--- config.mk ---
export PLATFORM = ihp-sg13g2
export DESIGN_NAME = firebird7_in_gate2_ijtag_tdr_reader
export DESIGN_NICKNAME = d
export VERILOG_FILES = /design/src/rtl/firebird7_in_gate2_ijtag_tdr_reader.sv
export SDC_FILE = /design/constraint.sdc
export NUM_CORES = 1
export LEC_CHECK = 0
export BUFFER_PORTS_ARGS = -buffer_cell sg13g2_buf_2
export CORE_MARGIN = 35
export CORE_UTILIZATION = 50
export DETAILED_ROUTE_END_ITERATION = 7
export PLACE_DENSITY = 0.77
export SLEW_MARGIN = 0
export SYNTH_ARGS = -nofsm -noshare
export SYNTH_HDL_FRONTEND = slang
export SYNTH_SLANG_ARGS = --single-unit
--- constraint.sdc ---
create_clock -name ijtag_tck -period 0.85 [get_ports ijtag_tck]
set_input_delay 0.085 -clock ijtag_tck [delete_from_list [all_inputs] [get_ports ijtag_tck]]
set_output_delay 0.085 -clock ijtag_tck [all_outputs]
set_load 0.01 [all_outputs]
--- src/rtl/firebird7_in_gate2_ijtag_tdr_reader.sv ---
// IJTAG TDR reader: one capture-shift-update per accepted start; optional compare under FIREBIRD7_TDR_READER_CMP_EN.
// Latency: done pulses TDR_LEN+2 cycles after accept; starts arriving while busy are dropped, never queued.
module firebird7_in_gate2_ijtag_tdr_reader #(
  parameter int TDR_LEN = 18
) (
  input  logic               ijtag_tck,
  input  logic               ijtag_reset,
  input  logic               start,
  input  logic [TDR_LEN-1:0] wr_data,
`ifdef FIREBIRD7_TDR_READER_CMP_EN
  input  logic [TDR_LEN-1:0] expect_data,
  output logic               mismatch,
`endif
  output logic               busy,
  output logic               done,
  output logic [TDR_LEN-1:0] rd_data,
  output logic               ijtag_sel,
  output logic               ijtag_ce,
  output logic               ijtag_se,
  output logic               ijtag_ue,
  output logic               ijtag_si,
  input  logic               ijtag_so
);

  localparam int CW = $clog2(TDR_LEN + 1);

  typedef enum logic [2:0] {
    S_IDLE,
    S_CAPTURE,
    S_SHIFT,
    S_UPDATE,
    S_DONE
  } state_t;

  state_t             r_state;
  state_t             w_next;
  logic [CW-1:0]      r_cnt;
  logic [TDR_LEN-1:0] r_buf;
  logic [TDR_LEN-1:0] r_rd;
  logic               r_busy;
  logic               r_done;
  logic               r_sel;
  logic               r_ce;
  logic               r_se;
  logic               r_ue;
  logic               r_si;
  logic               w_accept;

  assign w_accept = (r_state == S_IDLE) && start;

  always_ff @(posedge ijtag_tck or negedge ijtag_reset) begin
    if (!ijtag_reset) begin
      r_state <= S_IDLE;
    end else begin
      r_state <= w_next;
    end
  end

  always_comb begin
    w_next = r_state;
    case (r_state)
      S_IDLE:    if (start) w_next = S_CAPTURE;
      S_CAPTURE: w_next = S_SHIFT;
      S_SHIFT:   if (r_cnt == '0) w_next = S_UPDATE;
      S_UPDATE:  w_next = S_DONE;
      S_DONE:    w_next = S_IDLE;
      default:   w_next = S_IDLE;
    endcase
  end

  // Control outputs are flops decoded from the next state, so they change only on the clock edge.
  always_ff @(posedge ijtag_tck or negedge ijtag_reset) begin
    if (!ijtag_reset) begin
      r_busy <= 1'b0;
      r_done <= 1'b0;
      r_sel  <= 1'b0;
      r_ce   <= 1'b0;
      r_se   <= 1'b0;
      r_ue   <= 1'b0;
    end else begin
      r_busy <= (w_next != S_IDLE);
      r_done <= (w_next == S_DONE);
      r_sel  <= (w_next == S_CAPTURE) || (w_next == S_SHIFT) || (w_next == S_UPDATE);
      r_ce   <= (w_next == S_CAPTURE);
      r_se   <= (w_next == S_SHIFT);
      r_ue   <= (w_next == S_UPDATE);
    end
  end

  // Loaded with TDR_LEN-1 so SHIFT spans counts TDR_LEN-1 down to 0; parks at 0 instead of wrapping.
  always_ff @(posedge ijtag_tck or negedge ijtag_reset) begin
    if (!ijtag_reset) begin
      r_cnt <= '0;
    end else if (r_state == S_CAPTURE) begin
      r_cnt <= CW'(TDR_LEN - 1);
    end else if ((r_state == S_SHIFT) && (r_cnt != '0)) begin
      r_cnt <= r_cnt - 1'b1;
    end
  end

  // si is presented one cycle ahead of the edge that shifts it; so is sampled on every SHIFT edge.
  always_ff @(posedge ijtag_tck or negedge ijtag_reset) begin
    if (!ijtag_reset) begin
      r_buf <= '0;
      r_si  <= 1'b0;
      r_rd  <= '0;
    end else begin
      if (w_accept) begin
        r_buf <= wr_data;
      end else if (w_next == S_SHIFT) begin
        r_buf <= r_buf >> 1;
      end
      r_si <= (w_next == S_SHIFT) ? r_buf[0] : 1'b0;
      if (r_state == S_SHIFT) begin
        r_rd <= {ijtag_so, r_rd[TDR_LEN-1:1]};
      end
    end
  end

`ifdef FIREBIRD7_TDR_READER_CMP_EN
  logic r_mismatch;

  always_ff @(posedge ijtag_tck or negedge ijtag_reset) begin
    if (!ijtag_reset) begin
      r_mismatch <= 1'b0;
    end else if (w_accept) begin
      r_mismatch <= 1'b0;
    end else if (w_next == S_DONE) begin
      r_mismatch <= (r_rd != expect_data);
    end
  end

  assign mismatch = r_mismatch;
`endif

  assign busy      = r_busy;
  assign done      = r_done;
  assign rd_data   = r_rd;
  assign ijtag_sel = r_sel;
  assign ijtag_ce  = r_ce;
  assign ijtag_se  = r_se;
  assign ijtag_ue  = r_ue;
  assign ijtag_si  = r_si;

endmodule

--- ihp-sg13g2_excerpts/config.mk ---
# Excerpt of ihp-sg13g2/config.mk
# The design's config.mk overrides what is set with ?=.
export DONT_USE_CELLS += \
sg13g2_lgcp_1 \
sg13g2_sighold \
sg13g2_slgcp_1 \
sg13g2_dfrbp_2
export IO_PLACER_V ?= Metal2
export IO_PLACER_H ?= Metal3
export MIN_ROUTING_LAYER    ?= Metal2
export MAX_ROUTING_LAYER    ?= Metal5
--- ihp-sg13g2_excerpts/tech.lef ---
# Excerpt of ihp-sg13g2/lef/sg13g2_tech.lef
LAYER Metal2
  TYPE ROUTING ;
  DIRECTION VERTICAL ;
  PITCH 0.48 ;
  WIDTH 0.20 ;
END Metal2
LAYER Metal3
  TYPE ROUTING ;
  DIRECTION HORIZONTAL ;
  PITCH 0.42 ;
  WIDTH 0.20 ;
END Metal3
LAYER Metal4
  TYPE ROUTING ;
  DIRECTION VERTICAL ;
  PITCH 0.48 ;
  WIDTH 0.20 ;
END Metal4
LAYER Metal5
  TYPE ROUTING ;
  DIRECTION HORIZONTAL ;
  PITCH 0.42 ;
  WIDTH 0.20 ;
END Metal5
# Excerpt of ihp-sg13g2/lef/sg13g2_stdcell.lef
SITE CoreSite
  CLASS CORE ;
  SIZE 0.48 BY 3.78 ;
END CoreSite
--- ihp-sg13g2_excerpts/setRC.tcl ---
# Excerpt of ihp-sg13g2/setRC.tcl
# Resistance in kohm and capacitance in pF, per um of wire. Final timing uses extracted values instead.
set_layer_rc -layer Metal2 -resistance 2.53519E-03 -capacitance 1.69121E-04
set_layer_rc -layer Metal3 -resistance 1.54329E-03 -capacitance 1.82832E-04
set_layer_rc -layer Metal4 -resistance 6.31424E-04 -capacitance 1.66454E-04
set_layer_rc -layer Metal5 -resistance 6.84051E-04 -capacitance 8.57431E-05
set_wire_rc -signal -resistance 2.07259E-03 -capacitance 1.73072E-04
set_wire_rc -clock -resistance 2.48603E-03 -capacitance 1.44812E-04
--- ihp-sg13g2_excerpts/cells.lib ---
/* Parts of the Liberty data used for synthesis and timing (excerpt, values as in the source). It
   holds, for a selection of cell families, the type with the most total area after synthesis of run
   1. It also covers part of the worst setup path after layout of run 1. Delay tables are given for
   some arcs of that path, cut to the rows and columns near its slews and loads. Of an arc's
   conditions, only those that set its delay on the path are kept. The other tables are samples, cut
   to their first index points. Everything else is left out. */
/* ihp-sg13g2/lib/sg13g2_stdcell_typ_1p20V_25C.lib */
library (sg13g2_stdcell_typ_1p20V_25C) {
  delay_model : table_lookup;
  capacitive_load_unit (1,pf);
  leakage_power_unit : "1pW";
  time_unit : "1ns";
  voltage_unit : "1V";
  nom_temperature : 25;
  nom_voltage : 1.2;
  operating_conditions (sg13g2_stdcell_typ_1p20V_25C) {
    process : 1;
    temperature : 25;
    voltage : 1.2;
  }
  power_lut_template (POWER_7x7ds1) {
    variable_1 : input_transition_time;
    variable_2 : total_output_net_capacitance;
  }
  lu_table_template (TIMING_DELAY_7x7ds1) {
    variable_1 : input_net_transition;
    variable_2 : total_output_net_capacitance;
  }
  power_lut_template (passive_POWER_7x1ds1) {
    variable_1 : input_transition_time;
  }
  cell (sg13g2_buf_8) {
    area : 23.5872;
    cell_leakage_power : 692.69;
    pin (X) {
      direction : "output";
      function : "A";
      timing () {
        related_pin : "A";
        timing_sense : positive_unate;
        timing_type : combinational;
        cell_fall (TIMING_DELAY_7x7ds1) {
          index_1 ("0.0966, 0.174");
          index_2 ("0.001, 0.1872, 0.312");
          values ( \
            "0.100198, 0.166951, 0.202729", \
            "0.124937, 0.193854, 0.229647" \
          );
        }
      }
    }
    pin (A) {
      direction : "input";
      capacitance : 0.00856578;
    }
  }
  cell (sg13g2_dfrbpq_1) {
    area : 48.9888;
    cell_leakage_power : 510.516;
    pin (Q) {
      direction : "output";
      function : "IQ";
    }
    pin (CLK) {
      direction : "input";
      capacitance : 0.00276968;
      internal_power () {
        rise_power (passive_POWER_7x1ds1) {
          index_1 ("0.0186, 0.0966");
          values ( \
            "0.0110468, 0.0106605" \
          );
        }
      }
    }
    pin (D) {
      direction : "input";
      capacitance : 0.00141962;
    }
    pin (RESET_B) {
      direction : "input";
      capacitance : 0.00508666;
    }
    ff (IQ,IQN) {
      clear : "RESET_B'";
      clocked_on : "CLK";
      next_state : "D";
    }
  }
  cell (sg13g2_dfrbpq_2) {
    area : 50.8032;
    pin (Q) {
      direction : "output";
      function : "IQ";
      timing () {
        related_pin : "CLK";
        timing_sense : non_unate;
        timing_type : rising_edge;
        cell_fall (TIMING_DELAY_7x7ds1) {
          index_1 ("0.0186, 0.0966");
          index_2 ("0.001, 0.0468");
          values ( \
            "0.166796, 0.229169", \
            "0.204373, 0.266674" \
          );
        }
      }
    }
    pin (CLK) {
      direction : "input";
      capacitance : 0.00277906;
    }
    pin (D) {
      direction : "input";
      capacitance : 0.00142328;
    }
    pin (RESET_B) {
      direction : "input";
      capacitance : 0.00513072;
    }
    ff (IQ,IQN) {
      clear : "RESET_B'";
      clocked_on : "CLK";
      next_state : "D";
    }
  }
  cell (sg13g2_mux2_1) {
    area : 18.144;
    cell_leakage_power : 246.339;
    pin (X) {
      direction : "output";
      function : "(!S*A0)+(S*A1)";
      internal_power () {
        related_pin : "S";
        rise_power (POWER_7x7ds1) {
          index_1 ("0.0186, 0.0966");
          index_2 ("0.001, 0.0234, 0.039");
          values ( \
            "0.00907677, 0.00945737, 0.00948487", \
            "0.00898543, 0.00934673, 0.00940513" \
          );
        }
      }
    }
    pin (A0) {
      direction : "input";
      capacitance : 0.00278055;
    }
    pin (A1) {
      direction : "input";
      capacitance : 0.00288461;
    }
    pin (S) {
      direction : "input";
      capacitance : 0.00505031;
    }
  }
  cell (sg13g2_nand3_1) {
    area : 9.072;
    cell_leakage_power : 87.1848;
    pin (Y) {
      direction : "output";
      function : "!(A*B*C)";
      timing () {
        related_pin : "A";
        timing_sense : negative_unate;
        timing_type : combinational;
        cell_fall (TIMING_DELAY_7x7ds1) {
          index_1 ("0.0186, 0.0966");
          index_2 ("0.001, 0.0234, 0.039");
          values ( \
            "0.0439296, 0.180243, 0.273306", \
            "0.0694206, 0.217081, 0.310674" \
          );
        }
      }
    }
    pin (A) {
      direction : "input";
      capacitance : 0.00287977;
    }
    pin (B) {
      direction : "input";
      capacitance : 0.00300949;
    }
    pin (C) {
      direction : "input";
      capacitance : 0.00297917;
    }
  }
  cell (sg13g2_o21ai_1) {
    area : 9.072;
    cell_leakage_power : 126.64;
    pin (Y) {
      direction : "output";
      function : "!((A1+A2)*B1)";
      timing () {
        related_pin : "A2";
        timing_sense : negative_unate;
        timing_type : combinational;
        cell_rise (TIMING_DELAY_7x7ds1) {
          index_1 ("0.0186, 0.0966, 0.174");
          index_2 ("0.001, 0.0234");
          values ( \
            "0.0584838, 0.216364", \
            "0.0878974, 0.251992", \
            "0.108542, 0.286795" \
          );
        }
      }
    }
    pin (A1) {
      direction : "input";
      capacitance : 0.00337155;
    }
    pin (A2) {
      direction : "input";
      capacitance : 0.0033406;
    }
    pin (B1) {
      direction : "input";
      capacitance : 0.00320963;
    }
  }
  cell (sg13g2_or2_2) {
    area : 10.8864;
    pin (X) {
      direction : "output";
      function : "(A+B)";
      timing () {
        related_pin : "B";
        timing_sense : positive_unate;
        timing_type : combinational;
        cell_fall (TIMING_DELAY_7x7ds1) {
          index_1 ("0.0186, 0.0966");
          index_2 ("0.0468, 0.078");
          values ( \
            "0.192783, 0.230313", \
            "0.22736, 0.2652" \
          );
        }
      }
    }
    pin (A) {
      direction : "input";
      capacitance : 0.00245609;
    }
    pin (B) {
      direction : "input";
      capacitance : 0.00228363;
    }
  }
  cell (sg13g2_xnor2_1) {
    area : 14.5152;
    pin (Y) {
      direction : "output";
      function : "!(A^B)";
      timing () {
        related_pin : "A";
        timing_sense : positive_unate;
        timing_type : combinational;
        when : "B";
        cell_fall (TIMING_DELAY_7x7ds1) {
          index_1 ("0.0186, 0.0966, 0.174");
          index_2 ("0.001, 0.0234, 0.039");
          values ( \
            "0.071193, 0.16795, 0.232227", \
            "0.106734, 0.203694, 0.26812", \
            "0.130174, 0.227612, 0.291968" \
          );
        }
      }
    }
    pin (A) {
      direction : "input";
      capacitance : 0.00562179;
    }
    pin (B) {
      direction : "input";
      capacitance : 0.00508831;
    }
  }
}
Yosys cells after proc, flatten, opt, wreduce, memory -nomap -nowiden:

Cells that the tools add are included.

* register bits after elaboration: 51
* bits in latches: 0
* RAM bits: 0
* bits in read-only memories: 0
* bits of input ports: 22
* output and inout bits: 25
* logic and storage cells: 37
* memories: 0

* add/subtract/negate cells: 1
* $mul: 0
* divide/modulo/power cells: 0
* order comparisons: 0
* eq/ne operators: 7
* shift operators: 0
* mux-type cells: 8
* bitwise logic cells: 0
* reductions and logical operators: 10

Operators by type and width (number)
* $mux 18: 2
* $eq 3x2->1 const B: 4
* $pmux 3 s4: 1
* $mux 5: 2
* $eq 3x1->1 const B: 2
* $mux 3: 2
* $logic_not 5->1: 1
* $reduce_bool 5->1: 1
* $sub 5x1->5 const B: 1
* $reduce_bool 2->1: 2
* $eq 3x3->1 const B: 1
* $logic_not 3->1: 1
* $reduce_bool 3->1: 1
* $logic_and 1x1->1: 2
* $logic_or 1x1->1: 2
* $mux 1: 1

Longest topological paths before layout:

Gate-level depths: netlist of run 1.

* depth in word-level cells: 6
* depth in mapped cells: 8
* gate-level depth less buffers: 5

Worst setup path before layout of run 1:

Ideal clock, no wire load.

* path kind: reg-to-reg
* from: register r_state[0]
* to: register r_buf[10]
* arrival time: 0.768 ns
* required time: 0.724 ns
* setup slack: -0.044 ns
* stages on the path, launching flop included: 7
* period minus slack after synthesis: 0.894 ns
* cell sequence: dfrbpq_1 xnor2_1 or2_1 buf_8 buf_8 o21ai_1 nand3_1

* longest elaborated chain between the ends: 4
* elaborated cells between the ends (all ways): 11

Ends and longest elaborated chain
* from (decl): RTL line 35 `state_t r_state;`
* from (signal assigned): RTL line 55 `r_state <= w_next;`
* $eq 3x2->1, or another cell as far along: RTL line 61 `case (r_state)`
* $pmux 3 s4: RTL line 61
* $eq 3x2->1: RTL line 110 `end else if (w_next == S_SHIFT) begin`
* $reduce_bool 2->1 (no line)
* to (signal assigned): RTL line 109 `r_buf <= wr_data;`
* to (signal assigned): RTL line 111 `r_buf <= r_buf >> 1;`
* to (decl): RTL line 38 `logic [TDR_LEN-1:0] r_buf;`

Several ways; a longest one is shown, not always the timed one.
A chain may end at the register's enable or synchronous reset.

Worst setup path in the final report of run 1:

* from: register r_state[1]
* to: register r_buf[11]

Same word-level chain as after synthesis.

The excerpt's cells in the synthesized netlist of run 1:

Cells by type
* dfrbpq_1: number 50, total area 2449.4 µm²
* mux2_1: number 20, total area 362.9 µm²
* nand3_1: number 36, total area 326.6 µm²
* buf_8: number 9, total area 212.3 µm²
* o21ai_1: number 22, total area 199.6 µm²
* xnor2_1: number 1, total area 14.5 µm²
* other types (22): number 93, total area 869.1 µm²
* all cells: number 231, total area 4434.4 µm²

Worst setup path after layout of run 1, arc by arc:

Loads are pin plus wire capacitance. Wire resistance can move a delay away from a plain table lookup.

* path kind: reg-to-reg
* clock arrival at the launching flip-flop: 0.2292 ns

Arcs
* dfrbpq_2: arc CLK -> Q, edges rise -> fall, input wire delay 0.0000 ns, slew at the input 0.0476 ns, load 0.0208 pF, arc delay 0.2076 ns, output arrival 0.4368 ns
* xnor2_1: arc A -> Y, edges fall -> fall, input wire delay 0.0003 ns, slew at the input 0.0444 ns, load 0.0031 pF, arc delay 0.0921 ns, output arrival 0.5292 ns
* or2_2: arc B -> X, edges fall -> fall, input wire delay 0.0000 ns, slew at the input 0.0416 ns, load 0.0501 pF, arc delay 0.2066 ns, output arrival 0.7358 ns
* buf_8: arc A -> X, edges fall -> fall, input wire delay 0.0006 ns, slew at the input 0.0999 ns, load 0.0387 pF, arc delay 0.1146 ns, output arrival 0.8510 ns
* o21ai_1: arc A2 -> Y, edges fall -> rise, input wire delay 0.0007 ns, slew at the input 0.0315 ns, load 0.0063 pF, arc delay 0.1010 ns, output arrival 0.9527 ns
* nand3_1: arc A -> Y, edges rise -> fall, input wire delay 0.0001 ns, slew at the input 0.0964 ns, load 0.0046 pF, arc delay 0.0932 ns, output arrival 1.0459 ns

* arrival time: 1.0460 ns
* required time: 0.9566 ns
* setup slack: -0.0894 ns

==> results of run 1 <==
## power by group
part,switching (uW),internal (uW)
registers,426,4850
clock network,520,425
logic,2140,2500
total,3090,7770
## state kept, by name, indices dropped and copies added (netlist names)
| signal | count |
|---|---|
| r_buf | 18 |
| rd_data | 18 |
| r_cnt | 5 |
| r_state | 2 |
| busy | 1 |
| done | 1 |
| ijtag_ce | 1 |
| ijtag_se | 1 |
| ijtag_sel | 1 |
| ijtag_si | 1 |
| ijtag_ue | 1 |
## critical path, cell delays in order, from the launching register on
cell and delay, ps:
dfrbpq_2 210, xnor2_1 90, or2_2 210, buf_8 110, o21ai_1 100, nand3_1 90
## cells by family (layout without fill, tap and decap cells)
family | Yosys count | count (layout) | synth area share [%]
buffers and inverters | 37 | 145 | 11.25
xor gates and xnor gates | 1 | 1 | 0.3273
and+or+nand+nor | 83 | 83 | 16.82
AOI/OAI and AO/OA | 40 | 40 | 8.183
muxes | 20 | 20 | 8.183
DFF | 50 | 50 | 55.24
## cell type report
class                           count  area share, %
Sequential cell                    50          45.08
Inverter                           21          2.427
Clock buffer                       10          2.527
Clock inverter                      6         0.5984
Timing Repair Buffer              108          21.48
Multi-Input combinational cell    144          27.89
## placed cells by master, fill, tap and decap left out, types with 2 or more instances in the layout
cell / synthesis / layout
buf_2: 1 / 55
dfrbpq_1: 50 / 44
nand3_1: 36 / 36
buf_1: 0 / 36
inv_1: 19 / 25
nand2_1: 22 / 22
o21ai_1: 22 / 22
mux2_1: 20 / 20
a21oi_1: 18 / 18
buf_8: 9 / 14
buf_4: 4 / 12
nor2_2: 3 / 6
dfrbpq_2: 0 / 6
nand2b_1: 4 / 3
nor2b_2: 2 / 2
and2_1: 2 / 2
nand3b_1: 2 / 2
## through the flow
stage | TNS (ps) | area (um2)
after floorplan | -20.19 | 4438
after global placement | -1219 | 5131
after CTS | -1313 | 5371
after detailed placement | -1789 | 5131
after global routing | -2866 | 5458
final | -1285 | 5458
## per-layer routing
metal / up-vias / wire length (um)
Metal1: 1032 / -
Metal2: 873 / 4461
Metal3: 39 / 4043
Metal4: 0 / 224
Metal5: - / 0
## timing repair
item / in CTS / in global routing
setup endpoints to repair: 43 / 46
pin swaps: 12 / 12
hold endpoints to repair: 0 / 0
setup buffers: 2 / 5
resized for setup: 14 / 9
## worst paths after layout
path / start / to / slack (ps) / depth (start not counted)
worst min-delay path: wr_data[14] / r_buf[14] / 40 / 3
min in group asynchronous: ijtag_reset / r_buf[8] / 90 / 1
worst max register to register: r_state[1] / r_buf[11] / -90 / 5
max in group asynchronous: ijtag_reset / rd_data[0] / 440 / 3
worst max-delay path: r_state[1] / r_buf[11] / -90 / 5
worst min register to register: r_buf[0] / ijtag_si / 310 / 2
==> impl_results.md, run 1 <==
* GRT Metal3 Usage at 7.337%
* Outcome: finished, violations left
* Total power draw at 10,860 uW
* Final Hold Fails at 0
* Peak supply drop at 13,660 uV
* Slew HR at 91.09%
* Tap Cells at 0
* Core ar. at 8535 um2
* Period utilization at 110.5%
* Worst EP arrival at 1050 ps
* DRT iter0 DRCs at 114
* Finished Layout Cells at 339
* Initial antenna violation count at 0
* Metal2 Use GR at 10.17%
* Die Footprint at 26,950 um2
* Post-Syn Area at 4434 um2
* IO Pins at 47
* RSZ-0062 raised after global routing: true
* Register area at 2460 um2
* Port Buffers at 46
* P&R area growth vs syn at 23.08%
* HPWL after DPL at 6713 um
* PwrDens at 1990 nW/um2
* Data required, critical path at 960 ps
* Pin count of the biggest net entering global routing at 9
* FMAX at 1.065 GHz
* Wire length of the first global-routing pass at 12,890 um
* CTS tree: done
* Worst-Margin Slew at 223.4 ps
* Synth cell types at 28
* Max-fanout violation count at 0
* Max Cap Viol at 0
* Clock slew at reported path FFs at 50 ps
* Most Crowded Layer GR: Metal2
* Synth cell count leaders: 50 x dfrbpq_1, 36 x nand3_1, 22 x nand2_1, 22 x o21ai_1, 20 x mux2_1
* Main area contributors after synthesis: dfrbpq_1 55%, mux2_1 8.2%, nand3_1 7.4%, buf_8 4.8%, o21ai_1 4.5%
* CP Max Fanout at 8
* GRT overflow at 0
* Final setup fails at 28
* Placer Congestion at 0.5098
* Routed Antenna Nets at 0
* DRC viols at 0
* GRT Total Usage at 4.306%
* Worst hold slack at 39.23 ps
* Routed via count at 1,944
* Core Util, Final at 63.95%
* FF+latch count, synth at 50
* YS warnings at 1
* Leakage power at 0.2345 uW
* Clock sink total at 50
* CP Capture Type: flop
* Die span in x at 164.2 um
* Largest area contributor in the netlist: dfrbpq_1
* HP Class: in2reg
* Final WS setup at -89.40 ps
* Hold buffer count at cts at 0
* Inst Count DP at 317
* Most frequent cell after synthesis: dfrbpq_1
* H-tree levels at 3
* Yosys top cell area share at 55.24%
* Pre-CTS WS at -104.6 ps
* Num CTS Buffers at 9
* Share of layout cells above drive strength 1 at 30.38%
* Fin nets at 356
* Area taken by multi-input logic gates at 1522 um2
* Clock skew at 6.531 ps
* Minimum clock period at 939.4 ps
* First drt pass iteration count at 4
* Syn Inst Count at 231
* Skew-Pair Late Insertion Delay at 230 ps
* GRT Metal4 Usage at 0%
* CTS Buffer Depth at 2
* # fillers at 427
* Pins Over Slew Limit at 0
* Antenna Cells at 0
* Seq/Total Area, Yosys at 55.24%
* Routed WL at 8729 um
* Vias per inst at 5.735
* Starting density of the core at 51.96%
* Startpoint types: flop
* Crit Path Class: reg2reg
* Rows at 24
* Vias in the first global route at 1,971
* Die height at 164.2 um
* Avg Synthesized Cell Area at 19.20 um2
* Root Driver: buf_4
* Drt wl/cell at 25.75 um
* Failing checks: negative setup slack
* Top FF cell, synth: dfrbpq_1
* Net count after synthesis at 253
(Power assumes the default switching activity.)
==> run 2, diff against run 1 <==
--- a/config.mk
+++ b/config.mk
@@ -5,9 +5,10 @@
 export SDC_FILE = /design/constraint.sdc
 export NUM_CORES = 1
 export LEC_CHECK = 0
+export ABC_AREA = 1
 export BUFFER_PORTS_ARGS = -buffer_cell sg13g2_buf_2
 export CORE_MARGIN = 35
-export CORE_UTILIZATION = 50
+export CORE_UTILIZATION = 49
 export DETAILED_ROUTE_END_ITERATION = 7
 export PLACE_DENSITY = 0.77
 export SLEW_MARGIN = 0
==> impl_results.md, run 2 <==
* Routed WL at 8339 um (-4.5%)
* Core ar. at 8012 um2 (-6.1%)
* DRT Metal2 WL at 4623 um (+3.6%)
* # fillers at 384 (-10%)
* Post-Syn Area at 4168 um2 (-6.0%)
* Area taken by multi-input logic gates at 1446 um2 (-5.0%)
* GRT Metal4 Usage at 0% (unchanged)
* CP delay by family, top: simple AND/OR/NAND/NOR gates
* Switching Power at 3061 uW (-0.82%)
* Pin count of the biggest net entering global routing at 9 (unchanged)
* Largest area contributor in the netlist: dfrbpq_1
* Final WS setup at -203.7 ps (-114.3 ps)
* Synth cell count leaders: 98 x nand2_1, 50 x dfrbpq_1, 33 x inv_1, 28 x o21ai_1, 12 x a21oi_1
* Max-fanout violation count at 0 (unchanged)
* Routed Metal4 length at 133 um (-41%)
* Metal2 Use GR at 10.76% (+0.59 points)
* Yosys top cell area share at 58.77% (+3.5 points)
* Synth cell types at 21 (-25%)
* Switching Share at 29.46% (+1.0 points)
* CP Max Fanout at 6 (-2)
* Tap Cells at 0 (unchanged)
* Data required, critical path at 950 ps (about the same)
* Worst-Margin Slew at 230.2 ps (+6.865 ps)
* Skew-Pair Late Insertion Delay at 230 ps (about the same)
* Failing checks: negative setup slack
* Period utilization at 124.0% (+13 points)
* Port Buffers at 46 (unchanged)
* Worst path max stage delay at 190 ps (-20 ps)
* GRT overflow at 0 (unchanged)
* YS warnings at 1 (unchanged)
* CTS tree: done
* Main area contributors after synthesis: dfrbpq_1 59%, nand2_1 17%, o21ai_1 6.1%, inv_1 4.3%, a21oi_1 2.6%
* Root Driver: buf_4
* R2r setup slk at -200 ps (-110 ps)
* CP max stage cell: dfrbpq_1
* IO Pins at 47 (unchanged)
* Placer Congestion at 0.5045 (-1.0%)
* Rows at 23 (-4.2%)
* Routed Antenna Nets at 0 (unchanged)
* Startpoint types: flop
* Leakage power at 0.1969 uW (-16%)
* Register area at 2457 um2 (-0.15%)
* Top FF cell, synth: dfrbpq_1
* Seq/Total Area, Yosys at 58.77% (+3.5 points)
* FF+latch count, synth at 50 (unchanged)
* Outcome: finished, violations left
* Worst-path cell chain: nor2_2, nand3_1, nor2_2, buf_2, nor3_2, buf_2, o21ai_1
* CTS Buffer Depth at 2 (unchanged)
* FMAX at 0.9490 GHz (-11%)
* GRT Metal3 Usage at 6.645% (-0.69 points)
* CP Capture Type: flop
* Crit Path Class: reg2reg
* Routed via count at 1,953 (+0.46%)
* RSZ-0062 raised after global routing: true
* Die span in x at 162.2 um (-1.2%)
* Avg Synthesized Cell Area at 15.79 um2 (-18%)
* Wire length on Metal3 at 3582 um (-11%)
* Antenna Cells at 0 (unchanged)
* Wire length of the first global-routing pass at 12,430 um (-3.5%)
* Vias in the first global route at 1,951 (-1.0%)
* Commonest non-fill, non-tap cell in the layout: nand2_1
* Final setup fails at 25 (-11%)
* Clock slew at reported path FFs at 50 ps (about the same)
* GRT Total Usage at 4.244% (-0.062 points)
* Clock skew at 3.900 ps (-2.631 ps)
* Net count after synthesis at 286 (+13%)
* Most frequent cells in the layout: 79 x nand2_1, 56 x buf_2, 46 x dfrbpq_1, 38 x inv_1, 33 x buf_1
* Drt wl/cell at 22.12 um (-14%)
* Buf/Inv on CP at 2 (+1)
* Die Footprint at 26,320 um2 (-2.4%)
* Clock sink total at 50 (unchanged)
* Initial antenna violation count at 0 (unchanged)
* Slew HR at 90.82% (-0.27 points)
* HPWL after DPL at 6440 um (-4.1%)
* Peak supply drop at 29,110 uV (+110%)
* DRT iter0 DRCs at 106 (-7.0%)
* Design area at 5514 um2 (+1.0%)
* Share of layout cells above drive strength 1 at 34.22% (+3.8 points)
* Area after DPL at 4973 um2 (-3.1%)
* Syn Inst Count at 264 (+14%)
* First drt pass iteration count at 4 (unchanged)
* Flop pwr share at 48.4% (-0.2 points)
* HP Class: in2reg
* Starting density of the core at 52.02% (+0.060 points)
* PwrDens at 1884 nW/um2 (-5.3%)
* Worst EP arrival at 1160 ps (+110 ps)
* Final Hold Fails at 0 (unchanged)
* P&R area growth vs syn at 32.30%
* Most frequent cell after synthesis: nand2_1
* Die height at 162.2 um (-1.2%)
* Clock network power share at 8.9% (+0.2 points)
* Num CTS Buffers at 9 (unchanged)
* H-tree levels at 3 (unchanged)
* Gate power share at 42.7% (about the same)
* Internal power at 7330 uW (-5.7%)
* DRC viols at 0 (unchanged)
* Vias per inst at 5.180 (-9.7%)
* Core Util, Final at 68.82% (+4.9 points)
* Minimum clock period at 1054 ps (+114.3 ps)
* Most Crowded Layer GR: Metal2
* Max Cap Viol at 0 (unchanged)
* Pins Over Slew Limit at 0 (unchanged)
* Fin nets at 395 (+11%)
-- run 2: cell types whose count changed in the layout (fill, tap and decap cells not counted), moves of 4 or more --
cell | before | now
a21oi_1 | 18 | 12
inv_1 | 25 | 38
inv_2 | 0 | 4
mux2_1 | 20 | 0
nand2_1 | 22 | 79
nand2_2 | 1 | 23
nand3_1 | 36 | 3
nor2_1 | 1 | 5
o21ai_1 | 22 | 28
-- run 2: repair_timing --
action	4_1_cts	5_1_grt
resized for setup	37	20
cloned	0	0
pin swaps	6	12
setup endpoints to repair	43	48
setup buffers	10	5
hold buffers	0	0
-- run 2: logic make-up (layout without fill, tap and decap cells) --
group	Yosys count	count (layout)	share of synthesized area (%)
and+or+nand+nor	126	126	23.64
AOI/OAI and AO/OA	41	41	9.055
buffers and inverters	47	160	8.533
DFF	50	50	58.77
-- run 2: power groups by stage --
stage | logic, uW | registers, uW | clock network, uW
2_1_floorplan | 1980 | 5110 | 0
3_3_place_gp | 3340 | 5020 | 0
3_5_place_dp | 3460 | 5050 | 0
4_1_cts | 4090 | 5020 | 946
5_1_grt | 4860 | 5090 | 1030
6_report | 4440 | 5020 | 926
-- run 2: area by class of cell --
type | count | area share (%)
multi-input combinational | 167 | 26.23
clock inverter | 6 | 0.5923
inverter | 36 | 3.685
sequential | 50 | 44.55
clock buffer | 9 | 2.369
timing repair buffer | 109 | 22.57
-- run 2: worst paths after layout --
kind                                  start        end  cells past startpoint
worst min register to register     r_buf[0]   ijtag_si                      1
min in group asynchronous       ijtag_reset   r_buf[4]                      1
max in group asynchronous       ijtag_reset  r_buf[17]                      4
worst max-delay path               r_cnt[0]  r_buf[17]                      7
worst min-delay path            wr_data[17]  r_buf[17]                      3
worst max register to register     r_cnt[0]  r_buf[17]                      7
-- run 2: layer usage --
layer   vias to the layer above  part of all wire [%]
Metal4                        0                   1.6
Metal3                       29                    43
Metal5                        -                     0
Metal1                     1079                     -
Metal2                      845                    55
-- run 2: through the flow --
stage	TNS [ps]	std cells	total power [uW]	worst slack [ps]	hold slack, ps
floorplan	-860.5	264	7089	-74.37	182.0
global placement	-3092	350	8359	-132.6	262.5
detailed placement	-4501	351	8513	-171.3	255.7
CTS	-3945	376	10050	-183.9	14.28
global route	-5914	377	10990	-260.1	17.88
finish	-4241	377	10390	-203.7	26.63
-- run 2: tightest hold or removal path, delay by kind of cell --
kind                   cells  cell delay [ps]
buffers and inverters      1               60
AOI/OAI and AO/OA          1               50
and+or+nand+nor            1               30
==> run 3, diff against run 2 <==
==> constraint.sdc (replaced) <==
create_clock -name ijtag_tck -period 0.95 [get_ports ijtag_tck]
set_input_delay 0.095 -clock ijtag_tck [delete_from_list [all_inputs] [get_ports ijtag_tck]]
set_output_delay 0.095 -clock ijtag_tck [all_outputs]
set_load 0.01 [all_outputs]
==> impl_results.md, run 3 (same netlist as run 2, synthesis figures left out) <==
* Max Cap Viol at 0 (unchanged)
* RSZ-0062 raised after global routing: true
* Hold worst-path end: r_buf[17]
* Final Hold Fails at 0 (unchanged)
* Rows at 23 (unchanged)
* Skew-Pair Late Insertion Delay at 230 ps (about the same)
* FMAX at 0.9795 GHz (+3.2%)
* Routed WL at 8267 um (-0.86%)
* Vias per inst at 5.209 (+0.55%)
* Tap Cells at 0 (unchanged)
* Die Footprint at 26,320 um2 (unchanged)
* DRT iter0 DRCs at 82 (-23%)
* Clock slew at reported path FFs at 50 ps (about the same)
* Worst hold slack at 40.37 ps (+13.75 ps)
* Pin count of the biggest net entering global routing at 9 (unchanged)
* Final setup fails at 26 (+4.0%)
* Leakage power at 0.1988 uW (+0.97%)
* Clock skew at 8.803 ps (+4.903 ps)
* P&R area growth vs syn at 27.95%
* HPWL after DPL at 6214 um (-3.5%)
* Total power draw at 8861 uW (-15%)
* H-tree levels at 3 (unchanged)
* Hold buffer count at cts at 0 (unchanged)
* CP Max Fanout at 8 (+2)
* Root Driver: buf_4
* Initial antenna violation count at 0 (unchanged)
* Startpoint types: flop
* Finished Layout Cells at 373 (-1.1%)
* FF-to-FF End: r_buf[10]
* Max-fanout violation count at 0 (unchanged)
* Design area at 5333 um2 (-3.3%)
* Outcome: finished, violations left
* Fin nets at 390 (-1.3%)
* Wire length of the first global-routing pass at 12,650 um (+1.7%)
* GRT overflow at 0 (unchanged)
* Antenna Cells at 0 (unchanged)
* Launch point of the worst hold path: wr_data[17]
* Die span in x at 162.2 um (unchanged)
* Num CTS Buffers at 9 (unchanged)
* Pins Over Slew Limit at 0 (unchanged)
* Failing checks: negative setup slack
* Routed Antenna Nets at 0 (unchanged)
* Worst R2R Path Depth at 8 (+1)
* Area after DPL at 4864 um2 (-2.2%)
* Inst Count DP at 347 (-1.1%)
* CTS Buffer Depth at 2 (unchanged)
* R2r setup slk at -70 ps (+130 ps)
* Commonest non-fill, non-tap cell in the layout: nand2_1
* Die height at 162.2 um (unchanged)
* Clock sink total at 50 (unchanged)
* GRT Total Usage at 4.196% (-0.048 points)
* Most frequent cells in the layout: 73 x nand2_1, 61 x buf_2, 47 x dfrbpq_1, 38 x inv_1, 31 x buf_1
* Crit Path Class: reg2reg
* Worst-Margin Slew at 262.7 ps (+32.45 ps)
* FF-to-FF Start: done
* Core ar. at 8012 um2 (unchanged)
* Hold Path Depth at 3 (unchanged)
* PwrDens at 1662 nW/um2 (-12%)
* Period utilization at 107.5% (-17 points)
* Vias in the first global route at 2,004 (+2.7%)
* Share of layout cells above drive strength 1 at 34.32% (+0.099 points)
* Worst EP arrival at 1150 ps (about the same)
* DRC viols at 0 (unchanged)
* Routed via count at 1,943 (-0.51%)
* Placer Congestion at 0.5053 (+0.16%)
* Port Buffers at 46 (unchanged)
* Data required, critical path at 1070 ps (+120 ps)
* Slew HR at 89.52% (-1.3 points)
* Minimum clock period at 1021 ps (-32.84 ps)
* Peak supply drop at 16,870 uV (-42%)
* Final WS setup at -70.90 ps (+132.8 ps)
* First drt pass iteration count at 4 (unchanged)
* Starting density of the core at 52.02% (unchanged)
* IO Pins at 47 (unchanged)
* CP Capture Type: flop
* Drt wl/cell at 22.16 um (+0.20%)
* CTS tree: done
* HP Class: in2reg
==> run 3: how the worst max path moves through the flow <==
| stage | from | endpoint |
|---|---|---|
| floorplan | done | r_buf[10] |
| global placement | r_state[0] | r_buf[12] |
| detailed placement | r_state[0] | r_buf[12] |
| CTS | done | r_buf[3] |
| global route | done | r_cnt[3] |
| finish | done | r_buf[10] |
==> run 3: final cells by class <==
type / instances / area [um2]
Clock inverter: 6 / 32.66
Multi-Input combinational cell: 167 / 1453
Inverter: 36 / 203.2
Timing Repair Buffer: 104 / 1051
Sequential cell: 50 / 2455
Fill cell: 416 / 2680
Clock buffer: 10 / 137.9
==> run 3: metal layers <==
| metal | track usage (%) | routed length (um) | vias to the layer above | share of wire (%) |
|---|---|---|---|---|
| Metal2 | 9.788 | 4334 | 857 | 52 |
| Metal1 | - | - | 1060 | - |
| Metal4 | 0 | 131 | 0 | 1.6 |
| Metal5 | 0 | 0 | - | 0 |
| Metal3 | 7.242 | 3801 | 26 | 46 |
==> run 3: through the flow <==
stage / setup slack [ps] / util, % / TNS, ps
after global routing: -136.6 / 66.55 / -3681
after global placement: -36.59 / 60.71 / -417.4
after floorplan: 17.60 / - / 0
after detailed placement: -79.96 / 60.71 / -1254
final: -70.90 / 66.55 / -1295
after CTS: -48.91 / 65.53 / -715.3
==> run 3: critical path, stage by stage, from the launching register on <==
cell	delay [ps]
dfrbpq_2	200
nor2_2	90
nand3_1	100
buf_4	110
buf_8	90
buf_2	80
o21ai_1	130
nand2_2	80
nand2_2	30
==> run 3: where the power goes <==
part / switching [uW] / total [uW] / internal, uW
Sequential: 313 / 4500 / 4180
Combinational: 1880 / 3520 / 1640
Clock: 466 / 846 / 380
Total: 2660 / 8860 / 6200
==> run 3: repair_timing <==
item / in CTS / in global routing
setup buffers: 9 / 2
hold endpoints to repair: 0 / 0
setup endpoints to repair: 27 / 41
pin swaps: 12 / 11
resized for setup: 34 / 19
gates cloned: 0 / 0
